===== src/rtl/mag_comparator_iter_pkg.sv =====
// Shared definitions for the iterative magnitude comparator: FSM state
// encoding, chunk-count computation and the index-width helper.
package mag_comparator_iter_pkg;

    typedef enum logic [0:0] {
        IDLE = 1'b0,
        CMP  = 1'b1
    } state_t;

    // Result encoding used for the {eq, lt, gt} triple.
    localparam logic [2:0] RES_EQ = 3'b100;
    localparam logic [2:0] RES_LT = 3'b010;
    localparam logic [2:0] RES_GT = 3'b001;

    // Number of chunks an operand is split into.
    function automatic int calc_nchunk(input int width, input int chunk);
        return width / chunk;
    endfunction

    // Ceiling log2; clog2(1) is 0.
    function automatic int clog2(input int value);
        int result;
        int remaining;
        result    = 0;
        remaining = value - 1;
        while (remaining > 0) begin
            result    = result + 1;
            remaining = remaining >> 1;
        end
        return result;
    endfunction

    // Width of the chunk index register, never narrower than one bit.
    function automatic int idx_width(input int nchunk);
        return (nchunk > 1) ? clog2(nchunk) : 1;
    endfunction

endpackage


===== src/rtl/mag_comparator_iter_if.sv =====
// Start/busy/done handshake bundle between a requester (master) and the
// iterative comparator (slave).
interface mag_comparator_iter_if #(
    parameter int WIDTH = 16
);
    logic             start;
    logic             is_signed;
    logic [WIDTH-1:0] a;
    logic [WIDTH-1:0] b;
    logic             busy;
    logic             done;
    logic             eq;
    logic             lt;
    logic             gt;

    modport master (
        output start, is_signed, a, b,
        input  busy, done, eq, lt, gt
    );

    modport slave (
        input  start, is_signed, a, b,
        output busy, done, eq, lt, gt
    );
endinterface


===== src/rtl/mag_comparator_iter_chunk.sv =====
// Combinational unsigned compare of one CHUNK-bit slice; the multi-bit
// generalisation of the 1-bit eq/lt/gt cell.
module mag_comparator_iter_chunk #(
    parameter int CHUNK = 4
) (
    input  logic [CHUNK-1:0] a,
    input  logic [CHUNK-1:0] b,
    output logic             eq,
    output logic             lt,
    output logic             gt
);

    // Exactly one of eq/lt/gt is high for any pair of slices.
    always_comb begin
        eq = (a == b);
        lt = (a < b);
        gt = (a > b);
    end

endmodule


===== src/rtl/mag_comparator_iter.sv =====
// Iterative WIDTH-bit magnitude comparator. Walks the operands CHUNK bits per
// cycle from the MSB chunk down and finishes at the first differing chunk.
// Signed compares are turned into unsigned ones by flipping the sign bit of
// both operands when they are latched.
module mag_comparator_iter
    import mag_comparator_iter_pkg::*;
#(
    parameter int WIDTH = 16,
    parameter int CHUNK = 4
) (
    input  logic                 clk,
    input  logic                 rst,
    mag_comparator_iter_if.slave bus
);

    localparam int NCHUNK = calc_nchunk(WIDTH, CHUNK);
    localparam int IDXW   = idx_width(NCHUNK);
    localparam logic [IDXW-1:0] IDX_MSB = IDXW'(NCHUNK - 1);

    generate
        if (WIDTH < 1 || CHUNK < 1 || (WIDTH % CHUNK) != 0) begin : g_param_check
            $error("mag_comparator_iter: CHUNK must be >= 1 and divide WIDTH exactly");
        end
    endgenerate

    state_t            state_q, state_d;
    logic [WIDTH-1:0]  a_q, a_d;
    logic [WIDTH-1:0]  b_q, b_d;
    logic [IDXW-1:0]   idx_q, idx_d;
    logic              busy_q, busy_d;
    logic              done_q, done_d;
    logic              eq_q, eq_d;
    logic              lt_q, lt_d;
    logic              gt_q, gt_d;

    logic [CHUNK-1:0]  a_chunk;
    logic [CHUNK-1:0]  b_chunk;
    logic              chunk_eq;
    logic              chunk_lt;
    logic              chunk_gt;

    // Select the slice currently under comparison from both operand registers.
    always_comb begin
        a_chunk = '0;
        b_chunk = '0;
        for (int i = 0; i < NCHUNK; i++) begin
            if (idx_q == IDXW'(i)) begin
                a_chunk = a_q[i*CHUNK +: CHUNK];
                b_chunk = b_q[i*CHUNK +: CHUNK];
            end
        end
    end

    mag_comparator_iter_chunk #(
        .CHUNK (CHUNK)
    ) u_chunk (
        .a  (a_chunk),
        .b  (b_chunk),
        .eq (chunk_eq),
        .lt (chunk_lt),
        .gt (chunk_gt)
    );

    // Next-state logic: accept a request in IDLE, then step one chunk per cycle.
    always_comb begin
        state_d = state_q;
        a_d     = a_q;
        b_d     = b_q;
        idx_d   = idx_q;
        busy_d  = busy_q;
        done_d  = 1'b0;
        eq_d    = eq_q;
        lt_d    = lt_q;
        gt_d    = gt_q;
        case (state_q)
            IDLE: begin
                if (bus.start) begin
                    a_d          = bus.a;
                    a_d[WIDTH-1] = bus.a[WIDTH-1] ^ bus.is_signed;
                    b_d          = bus.b;
                    b_d[WIDTH-1] = bus.b[WIDTH-1] ^ bus.is_signed;
                    idx_d        = IDX_MSB;
                    busy_d       = 1'b1;
                    state_d      = CMP;
                end
            end
            CMP: begin
                if (!chunk_eq) begin
                    eq_d    = 1'b0;
                    lt_d    = chunk_lt;
                    gt_d    = chunk_gt;
                    done_d  = 1'b1;
                    busy_d  = 1'b0;
                    state_d = IDLE;
                end else if (idx_q == '0) begin
                    eq_d    = 1'b1;
                    lt_d    = 1'b0;
                    gt_d    = 1'b0;
                    done_d  = 1'b1;
                    busy_d  = 1'b0;
                    state_d = IDLE;
                end else begin
                    idx_d = idx_q - IDXW'(1);
                end
            end
        endcase
    end

    // State, operand and result registers; reset aborts any compare in flight.
    always_ff @(posedge clk or posedge rst) begin
        if (rst) begin
            state_q <= IDLE;
            a_q     <= '0;
            b_q     <= '0;
            idx_q   <= '0;
            busy_q  <= 1'b0;
            done_q  <= 1'b0;
            eq_q    <= 1'b0;
            lt_q    <= 1'b0;
            gt_q    <= 1'b0;
        end else begin
            state_q <= state_d;
            a_q     <= a_d;
            b_q     <= b_d;
            idx_q   <= idx_d;
            busy_q  <= busy_d;
            done_q  <= done_d;
            eq_q    <= eq_d;
            lt_q    <= lt_d;
            gt_q    <= gt_d;
        end
    end

    assign bus.busy = busy_q;
    assign bus.done = done_q;
    assign bus.eq   = eq_q;
    assign bus.lt   = lt_q;
    assign bus.gt   = gt_q;

endmodule


===== src/flat_wrapper.sv =====
// flat-port wrapper written by rule: the top's interface ports become plain ports
module mag_comparator_iter_flat import mag_comparator_iter_pkg::*;
#(
    parameter int WIDTH = 16,
    parameter int CHUNK = 4
)
  (clk, rst, bus_start, bus_is_signed, bus_a, bus_b, bus_busy, bus_done, bus_eq, bus_lt, bus_gt);
  mag_comparator_iter_if #(.WIDTH(WIDTH)) bus_i ();
  input  logic clk;
  input  logic rst;
  input wire logic [$bits(bus_i.start)-1:0] bus_start;
  input wire logic [$bits(bus_i.is_signed)-1:0] bus_is_signed;
  input wire logic [$bits(bus_i.a)-1:0] bus_a;
  input wire logic [$bits(bus_i.b)-1:0] bus_b;
  output wire logic [$bits(bus_i.busy)-1:0] bus_busy;
  output wire logic [$bits(bus_i.done)-1:0] bus_done;
  output wire logic [$bits(bus_i.eq)-1:0] bus_eq;
  output wire logic [$bits(bus_i.lt)-1:0] bus_lt;
  output wire logic [$bits(bus_i.gt)-1:0] bus_gt;
  assign bus_i.start = bus_start;
  assign bus_i.is_signed = bus_is_signed;
  assign bus_i.a = bus_a;
  assign bus_i.b = bus_b;
  assign bus_busy = bus_i.busy;
  assign bus_done = bus_i.done;
  assign bus_eq = bus_i.eq;
  assign bus_lt = bus_i.lt;
  assign bus_gt = bus_i.gt;
  mag_comparator_iter #(.WIDTH(WIDTH), .CHUNK(CHUNK)) u_core (.clk(clk), .rst(rst), .bus(bus_i));
endmodule

===== config.mk =====
export PLATFORM = ihp-sg13g2
export DESIGN_NAME = mag_comparator_iter_flat
export DESIGN_NICKNAME = d
export VERILOG_FILES = /design/src/rtl/mag_comparator_iter_pkg.sv /design/src/rtl/mag_comparator_iter_if.sv /design/src/rtl/mag_comparator_iter_chunk.sv /design/src/rtl/mag_comparator_iter.sv /design/src/flat_wrapper.sv
export SDC_FILE = /design/constraint.sdc
export NUM_CORES = 1
export LEC_CHECK = 0
export ABC_AREA = 1
export BUFFER_PORTS_ARGS = -buffer_cell sg13g2_buf_2
export CAP_MARGIN = 0
export CORE_MARGIN = 18
export CORE_UTILIZATION = 50
export CTS_CLUSTER_DIAMETER = 120
export DETAILED_ROUTE_END_ITERATION = 7
export MAX_ROUTING_LAYER = Metal4
export PLACE_DENSITY = 0.74
export SETUP_SLACK_MARGIN = 0.2
export SYNTH_ARGS = -nofsm -noshare
export SYNTH_HDL_FRONTEND = slang
export SYNTH_SLANG_ARGS = --single-unit
export TNS_END_PERCENT = 5

===== constraint.sdc =====
create_clock -name clk -period 3.6 [get_ports clk]
set_input_delay 0.54 -clock clk [delete_from_list [all_inputs] [get_ports clk]]
set_output_delay 0.54 -clock clk [all_outputs]
set_load 0.03 [all_outputs]

==> metrics.cfg, run 1 <==
[run_status]
status=completed

[clock_network]
cts_hold_buf=0
cts_max_path_buffers=2
cts_setup_buffers=0
clkSinkCount=40
cts_root_buf=buf_4
htreeDepth=3
clk_pin_slew_ns=0.04
clock_latency_ns=0.23
ctsResizeCount=0
cts_tree=done
cts_made_buffers=9

[cells_and_area]
final_cell_area_mm2=0.00430
drive_above_1_share_pct=25.3
diodes=0
fin_nets=330
area_growth_pct=11.7

[setup_path]
startpoint_type=flip-flop
cp_data_arrival_time_ns=1.64
cp-end-kind=flip-flop
cp_max_fo=8
critical_path_required_ns=3.71
critPathKind=flip-flop to flip-flop

[power_and_ir_drop]
ir_worst_vdd_v=0.00383
power_density_mw_per_mm2=414
p_leak_nw=202

[synth]
synth_top_area_cell=dfrbpq_1
ys_seq_area_share_pct=50.9
synth_seq_cells=40
syn-num-nets=272
synth_area_leaders=dfrbpq_1, mux2_1, nand2_1
synth_top_area_share_pct=50.9
synth_cell_types=22
synth-main-ff-cell=dfrbpq_1
synth_warnings=1
synth_common_cells=nand2_1, dfrbpq_1, nor2_1
syn_avg_cell_area_um2=16.3
syn_area_mm2=0.00385
synthCells=236
synth.most_common_cell=nand2_1

[sta]
tightestPinTransition_ns=0.228
finalHoldViolCount=0
timing.slew.headroom_pct=90.9
post-route-period-util_pct=42.4
finalSetupTns_ns=0
slew_viol_final=0
skew_ns=0.00535
fanout_violations=0
finalSetupViolCount=0
rsz0062_at_grt=no
period_needed_ns=1.52
timing.fmax_mhz=656

[route]
routedWlPerCell_um=19.8
remaining_drc_errors=0
ant_nets=0
via_count=1537
first_pass_iters=4
drt_iter0_markers=49
drt-vias-per-instance=5.26
finalWirelength_mm=5.79

[die]
n_tap_cell=0
die_w_um=124
die_h_um=124
io_pins=41
start_util_pct=53.0
fp-row-count=22
die_area_mm2=0.0153
core_area_mm2=0.00726

[place]
numPortBuffers=40
place_area_mm2=0.00417
dp_hpwl_mm=4.65
place_congestion=0.586

[global_route]
overflow=0
grt_usage_pct=7.83
grt_pass1_vias=1682
antenna_found_initial=0
grt_pass1_wl_mm=9.62
grt_max_degree=9

[worst_hold_path]
worstHoldPathType=flip-flop to flip-flop

[job]
drv_cap=0

registers in the layout, indices dropped and copies added (netlist names):
name,count
u_core.bus.eq,1
u_core.bus.lt,1
u_core.bus.gt,1
u_core.state_q,1
u_core.a_q,16
u_core.bus.done,1
u_core.b_q,16
u_core.bus.busy,1
u_core.idx_q,2
power breakdown:
group | total, mW | switching (mW) | internal, mW
registers | 0.952 | 0.0723 | 0.879
clock network | 0.184 | 0.0926 | 0.0914
logic | 0.645 | 0.362 | 0.283
cell type report:
type | count | area, µm²
fill | 427 | 2970
inverter | 29 | 171
timing repair buffer | 54 | 464
sequential | 40 | 1960
multi-input combinational | 160 | 1570
clock buffer | 9 | 131
cells in the final DEF (no fill, tap or decap), types with 5 or more instances in the layout:
cell type / netlist / final
a21oi_1: 17 / 17
buf_1: 3 / 14
buf_2: 1 / 40
buf_4: 0 / 9
dfrbpq_1: 40 / 40
inv_1: 24 / 24
mux2_1: 22 / 22
nand2_1: 47 / 47
nand2_2: 10 / 10
nand3_1: 10 / 10
nor2_1: 29 / 29
nor2_2: 5 / 5
o21ai_1: 7 / 7
routing by layer:
metal / up-vias / part of all wire (%) / wire (µm) / track usage [%]
Metal1: 886 / - / - / -
Metal2: 629 / 53 / 3100 / 14.1
Metal3: 22 / 45 / 2620 / 9.01
Metal4: 0 / 1.4 / 79 / 0.0304
Metal5: - / 0 / 0 / -
critical path, stage by stage, from the launching register on:
cell	delay (ns)
dfrbpq_1	0.24
buf_1	0.21
nand2_2	0.22
nor2b_2	0.08
inv_2	0.04
nand2_2	0.03
nor2_2	0.05
inv_2	0.03
nor2_2	0.03
nor3_2	0.14
nand3_1	0.17
nand2_2	0.07
nand2_1	0.05
nand2_1	0.03
kinds of logic after synthesis:
group | share of synthesized area (%)
xor+xnor | 0.754
buf+inv | 8.20
simple gates | 24.1
compound gates | 5.66
mux | 10.4
flops | 50.9
worst paths after layout:
kind,startpoint,endpoint,slack (ns),cells after the start
setup / recovery,u_core.idx_q[0],u_core.idx_q[0],2.08,13
hold / removal,u_core.bus.gt,u_core.bus.gt,0.29,2
setup reg to reg,u_core.idx_q[0],u_core.idx_q[0],2.08,13
hold reg to reg,u_core.bus.gt,u_core.bus.gt,0.29,2
max in group asynchronous,rst,u_core.b_q[8],2.45,4
min in group asynchronous,rst,u_core.a_q[15],0.67,2
per-stage QoR:
stage	power (mW)	cells	hold slack (ns)	utilization, %	setup slack (ns)
after floorplan	1.50	236	0.271	-	2.16
after global placement	1.59	283	0.276	57.4	2.03
after detailed placement	1.61	283	0.277	57.4	2.00
after CTS	1.79	292	0.290	59.2	2.07
after global routing	1.92	292	0.311	59.2	1.91
final	1.78	292	0.286	59.2	2.08
No activity file was read; power rests on OpenSTA's default activity.
==> inputs of run 2 (changes only) <==
Settings changed: ABC_AREA 1 to 0, PLACE_DENSITY 0.74 to 0.75.
Clock period 3.6 ns to 1.5 ns, I/O delays scaled along.
==> run 2 against run 1 <==
Global-route usage grew 0.35 points. Sequential power is 120% higher. Largest power group unchanged. Worst hold slack got worse by 0.10 ns.
==> metrics.cfg, run 2 <==
[sta]
fanout_violations=0  ; unchanged
finalSetupViolCount=0  ; unchanged
period_needed_ns=1.28  ; -0.244 ns
finalHoldViolCount=0  ; unchanged
slew_viol_final=0  ; unchanged
finalSetupTns_ns=0  ; unchanged
timing.slew.headroom_pct=90.9  ; about the same
rsz0062_at_grt=yes
setup_slack_ns=0.219  ; -1.86 ns
tightestPinTransition_ns=0.228  ; +0.000918 ns
timing.fmax_mhz=780  ; +19%
post-route-period-util_pct=85.4  ; +43 points
skew_ns=0.00474  ; -0.000615 ns

[synth]
synth-compound-area-share_pct=4.03  ; -1.6 points
synthCells=128  ; -46%
synth_comb_area_leader=multiplexers
synth-main-ff-cell=dfrbpq_1
syn_avg_cell_area_um2=26.0  ; +59%
synthSimpleGateAreaFrac_pct=4.91  ; -19 points
synth_common_cells=dfrbpq_1, mux2_1, mux4_1
syn_area_mm2=0.00333  ; -14%
syn-num-nets=164  ; -40%
synth_top_area_cell=dfrbpq_1
synth_seq_cells=40  ; unchanged
synth_top_area_share_pct=58.9  ; +8.0 points
synthMuxAreaShare_pct=26.1  ; +16 points
synth_area_leaders=dfrbpq_1, mux2_1, mux4_1
ys_seq_area_share_pct=58.9  ; +8.0 points
synth.most_common_cell=dfrbpq_1
synth_cell_types=21  ; -4.5%
synth_warnings=1  ; unchanged
synth-xor-area-share_pct=2.62  ; +1.9 points

[cells_and_area]
area_growth_pct=22.7
final_cell_mix=buf_2, dfrbpq_1, mux2_1
multi_input_area_mm2=0.00126  ; -20%
layout_commonest_cell=buf_2
diodes=0  ; unchanged
fin_nets=237  ; -28%
n_fill_cell=300  ; -30%
top_regs=u_core.a_q (16), u_core.b_q (16), u_core.idx_q (2)
seq_area_mm2=0.00196  ; +0.19%
drive_above_1_share_pct=32.0  ; +6.7 points

[route]
ant_nets=0  ; unchanged
drt_iter0_markers=47  ; -4.1%
routedWlPerCell_um=27.3  ; +37%
remaining_drc_errors=0  ; unchanged
drt-vias-per-instance=5.92  ; +13%
finalWirelength_mm=5.62  ; -3.1%
wl_metal3_mm=2.29  ; -12%
first_pass_iters=4  ; unchanged
via_count=1220  ; -21%
wl_metal4_um=200  ; +150%
drt-metal2-wl_mm=3.12  ; +0.84%

[worst_hold_path]
worstHoldPathType=input pin to flip-flop

[die]
die_w_um=118  ; -5.0%
n_tap_cell=0  ; unchanged
die_h_um=118  ; -5.0%
fp-row-count=21  ; -4.5%
core_area_mm2=0.00644  ; -11%
die_area_mm2=0.0138  ; -9.7%
io_pins=41  ; unchanged
start_util_pct=51.7  ; -1.3 points

[global_route]
antenna_found_initial=0  ; unchanged
grt_usage_pct=8.18  ; +0.35 points
grt_max_degree=9  ; unchanged
grt_pass1_vias=1323  ; -21%
overflow=0  ; unchanged
grt_pass1_wl_mm=8.70  ; -9.6%

[setup_path]
startpoint_type=flip-flop
cp_max_fo=5  ; -3
cp_data_arrival_time_ns=1.38  ; -0.26 ns
critPathKind=flip-flop to flip-flop
critical_path_required_ns=1.60  ; -2.11 ns
cp-end-kind=flip-flop

[power_and_ir_drop]
power_density_mw_per_mm2=912  ; +120%
ir_worst_vdd_v=0.00674  ; +76%
p_leak_nw=180  ; -11%

[place]
detailedPlace.worstSlack_ns=0.0730  ; -1.93 ns
dp_hpwl_mm=4.29  ; -7.8%
place_congestion=0.637  ; +8.8%
numPortBuffers=40  ; unchanged

[clock_network]
cts_made_buffers=9  ; unchanged
cts_max_path_buffers=2  ; unchanged
clock_latency_ns=0.23  ; about the same
htreeDepth=3  ; unchanged
cts_tree=done
clk_pin_slew_ns=0.04  ; about the same
clkSinkCount=40  ; unchanged
cts_root_buf=buf_4

[run_status]
status=completed

[job]
drv_cap=0  ; unchanged

==> run 2: cell types whose count changed in the layout (fill, tap and decap cells not counted), moves of 4 or more <==
cell     change
a21oi_1     -11
nand2_2     -10
buf_2        +5
nand3_1     -10
inv_1       -19
buf_8        +4
mux2_1       +9
nand2_1     -46
xnor2_1      +4
mux4_1       +8
buf_1       +11
nor2_1      -23
==> run 2: routing by layer <==
metal   up-vias  GRT usage (%)  share of wire [%]
Metal2      528           15.7                 56
Metal4        0          0.104                3.6
Metal1      654              -                  -
Metal3       38           8.62                 41
Metal5        -              -                  0
==> run 2: metrics by stage <==
stage / utilization, % / total power, mW / instance area [µm²] / hold WS (ns) / cells
after floorplan: - / 2.87 / 3330 / 0.281 / 128
after global placement: 58.8 / 3.06 / 3790 / 0.285 / 180
after detailed placement: 58.8 / 3.10 / 3790 / 0.276 / 180
after CTS: 62.8 / 3.68 / 4040 / 0.182 / 204
after global routing: 63.4 / 3.90 / 4080 / 0.169 / 206
final: 63.4 / 3.72 / 4080 / 0.186 / 206
==> run 2: kinds of logic (layout without fill, tap and decap cells) <==
kind of cell | after synthesis | count (layout)
and+or+nand+nor | 18 | 18
buffers and inverters | 12 | 90
xor gates and xnor gates | 6 | 6
DFF | 40 | 40
muxes | 39 | 39
AOI/OAI and AO/OA | 13 | 13
==> run 2: power by group <==
part,switching [mW],internal (mW)
clock network,0.237,0.272
registers,0.151,1.95
logic,0.461,0.649
==> run 2: final cells by class <==
cell class                      instances  share of cell area [%]
Timing Repair Buffer                   68                    15.9
Multi-Input combinational cell         76                    30.8
Inverter                                6                   0.844
Clock buffer                           16                    4.44
Sequential cell                        40                    48.1
==> run 2: worst paths after layout <==
| check | startpoint | to | slack [ns] | cells past startpoint |
|---|---|---|---|---|
| worst min register to register | u_core.bus.eq | u_core.bus.eq | 0.29 | 2 |
| min in group asynchronous | rst | u_core.a_q[2] | 0.35 | 2 |
| worst min-delay path | bus_b[7] | u_core.b_q[7] | 0.19 | 2 |
| max in group asynchronous | rst | u_core.b_q[9] | 0.78 | 4 |
| worst max register to register | u_core.idx_q[0] | u_core.idx_q[0] | 0.22 | 8 |
| worst max-delay path | u_core.idx_q[0] | u_core.idx_q[0] | 0.22 | 8 |
==> run 2: timing repair <==
action,CTS,global route
pin swaps,1,3
hold buffers,0,0
resized for setup,3,5
cloned,0,0
setup buffers,8,2
endpoints found under the setup margin,6,6
==> run 2: critical path, cell delays in order, from the launching register on <==
cell	delay [ns]
dfrbpq_2	0.21
buf_8	0.09
mux4_1	0.26
xnor2_1	0.10
nand4_1	0.12
buf_2	0.11
nor3_2	0.13
nor3_1	0.07
a21oi_1	0.07
==> inputs of run 3 (changes only) <==
Settings changed: CORE_UTILIZATION 50 to 54, PLACE_DENSITY 0.75 to 0.81.
==> run 3 against run 2 <==
Sequential share of layout area increased by 0.56 points. Sequential power about the same. Die area decreased by 5.2%. Register-to-register slack got worse by 0.13 ns. Design area decreased by 1.2%. Cell count unchanged. Largest power group unchanged.
==> metrics.cfg, run 3 (synthesis results as in run 2) <==
[run_status]
status=completed

[setup_path]
cp_max_fo=8  ; +3
cp-end-kind=flip-flop
critPathKind=flip-flop to flip-flop
startpoint_type=flip-flop
cp_data_arrival_time_ns=1.51  ; +0.13 ns
critical_path_required_ns=1.60  ; about the same

[sta]
skew_ns=0.00294  ; -0.00180 ns
period_needed_ns=1.41  ; +0.125 ns
slew_viol_final=0  ; unchanged
finalSetupTns_ns=0  ; unchanged
post-route-period-util_pct=93.8  ; +8.3 points
setup_slack_ns=0.0935  ; -0.125 ns
finalHoldWorstSlack_ns=0.190  ; +0.00428 ns
fanout_violations=0  ; unchanged
tightestPinTransition_ns=0.240  ; +0.0119 ns
timing.slew.headroom_pct=90.4  ; -0.48 points
timing.fmax_mhz=711  ; -8.9%
finalSetupViolCount=0  ; unchanged
finalHoldViolCount=0  ; unchanged
rsz0062_at_grt=yes

[cells_and_area]
fin_util_pct=68.2  ; +4.8 points
final_cell_mix=buf_2, dfrbpq_1, mux2_1
finalNonFillerCells=206  ; unchanged
diodes=0  ; unchanged
layout_commonest_cell=buf_2
fin_nets=237  ; unchanged
drive_above_1_share_pct=31.1  ; -0.97 points
final_cell_area_mm2=0.00404  ; -1.2%
top_regs=u_core.a_q (16), u_core.b_q (16), u_core.idx_q (2)
area_growth_pct=21.3

[route]
dr.max_layer_used=Metal4
remaining_drc_errors=0  ; unchanged
drt-vias-per-instance=5.89  ; -0.57%
ant_nets=0  ; unchanged
routedWlPerCell_um=26.6  ; -2.5%
via_count=1213  ; -0.57%
first_pass_iters=4  ; unchanged
wl_metal4_um=104  ; -48%
drt-metal2-wl_mm=2.97  ; -4.9%
drt_iter0_markers=48  ; +2.1%
wl_metal3_mm=2.40  ; +4.8%
finalWirelength_mm=5.48  ; -2.5%

[global_route]
grt_usage_pct=8.55  ; +0.37 points
grt_pass1_wl_mm=8.42  ; -3.2%
overflow=0  ; unchanged
grt_pass1_vias=1328  ; +0.38%
antenna_found_initial=0  ; unchanged
grt_max_degree=9  ; unchanged

[power_and_ir_drop]
p_leak_nw=146  ; -19%
ir_worst_vdd_v=0.00775  ; +15%
p_total_mw=3.69  ; -0.96%
power_density_mw_per_mm2=914  ; +0.19%

[place]
detailedPlace.worstSlack_ns=0.0517  ; -0.0212 ns
place_area_mm2=0.00374  ; -1.3%
dp_hpwl_mm=4.30  ; +0.32%
dpl.cell_count=177  ; -1.7%
numPortBuffers=40  ; unchanged
place_congestion=0.627  ; -1.6%

[die]
die_h_um=115  ; -2.6%
die_w_um=115  ; -2.6%
start_util_pct=56.3  ; +4.6 points
io_pins=41  ; unchanged
n_tap_cell=0  ; unchanged
die_area_mm2=0.0131  ; -5.2%
core_area_mm2=0.00591  ; -8.1%
fp-row-count=20  ; -4.8%

[worst_hold_path]
worstHoldPathType=input pin to flip-flop

[clock_network]
cts_made_buffers=9  ; unchanged
cts_hold_buf=0  ; unchanged
clkSinkCount=40  ; unchanged
cts_max_path_buffers=2  ; unchanged
clock_latency_ns=0.22  ; about the same
htreeDepth=3  ; unchanged
clk_pin_slew_ns=0.04  ; about the same
cts_tree=done
cts_root_buf=buf_4

[job]
drv_cap=0  ; unchanged

run 3: final cells by class:
type / instances / area [µm²]
Fill cell: 268 / 1880
Sequential cell: 40 / 1960
Clock buffer: 16 / 181
Multi-Input combinational cell: 76 / 1260
Inverter: 6 / 32.7
Timing Repair Buffer: 68 / 595
run 3: path summary, 6_finish.rpt:
check,slack [ns],from,to,cells past startpoint
min in group asynchronous,0.32,rst,u_core.a_q[4],2
worst max register to register,0.09,u_core.idx_q[0],u_core.idx_q[0],8
max in group asynchronous,0.81,rst,u_core.bus.busy,4
worst min register to register,0.29,u_core.bus.gt,u_core.bus.gt,2
worst min-delay path,0.19,bus_b[2],u_core.b_q[2],2
worst max-delay path,0.09,u_core.idx_q[0],u_core.idx_q[0],8
run 3: what timing repair did:
action	4_1_cts	5_1_grt
endpoints found under the setup margin	7	6
setup buffers	4	9
cloned	0	0
gates resized for setup	3	1
pin swaps	0	4
run 3: report_power, final:
part	switching, mW	internal, mW
registers	0.154	1.95
clock network	0.233	0.272
logic	0.454	0.620
total	0.841	2.85
run 3: per-layer routing:
layer / GRT usage, % / vias to the layer above
Metal1: - / 655
Metal2: 15.8 / 541
Metal5: - / -
Metal3: 9.57 / 17
Metal4: 0 / 0
run 3: worst max-delay path: stages (launching register included):
cell and delay (ns):
dfrbpq_2 0.22, buf_8 0.11, mux4_1 0.29, xnor2_1 0.11, nand4_1 0.14, buf_2 0.12
nor3_2 0.12, buf_2 0.11, a21oi_1 0.06
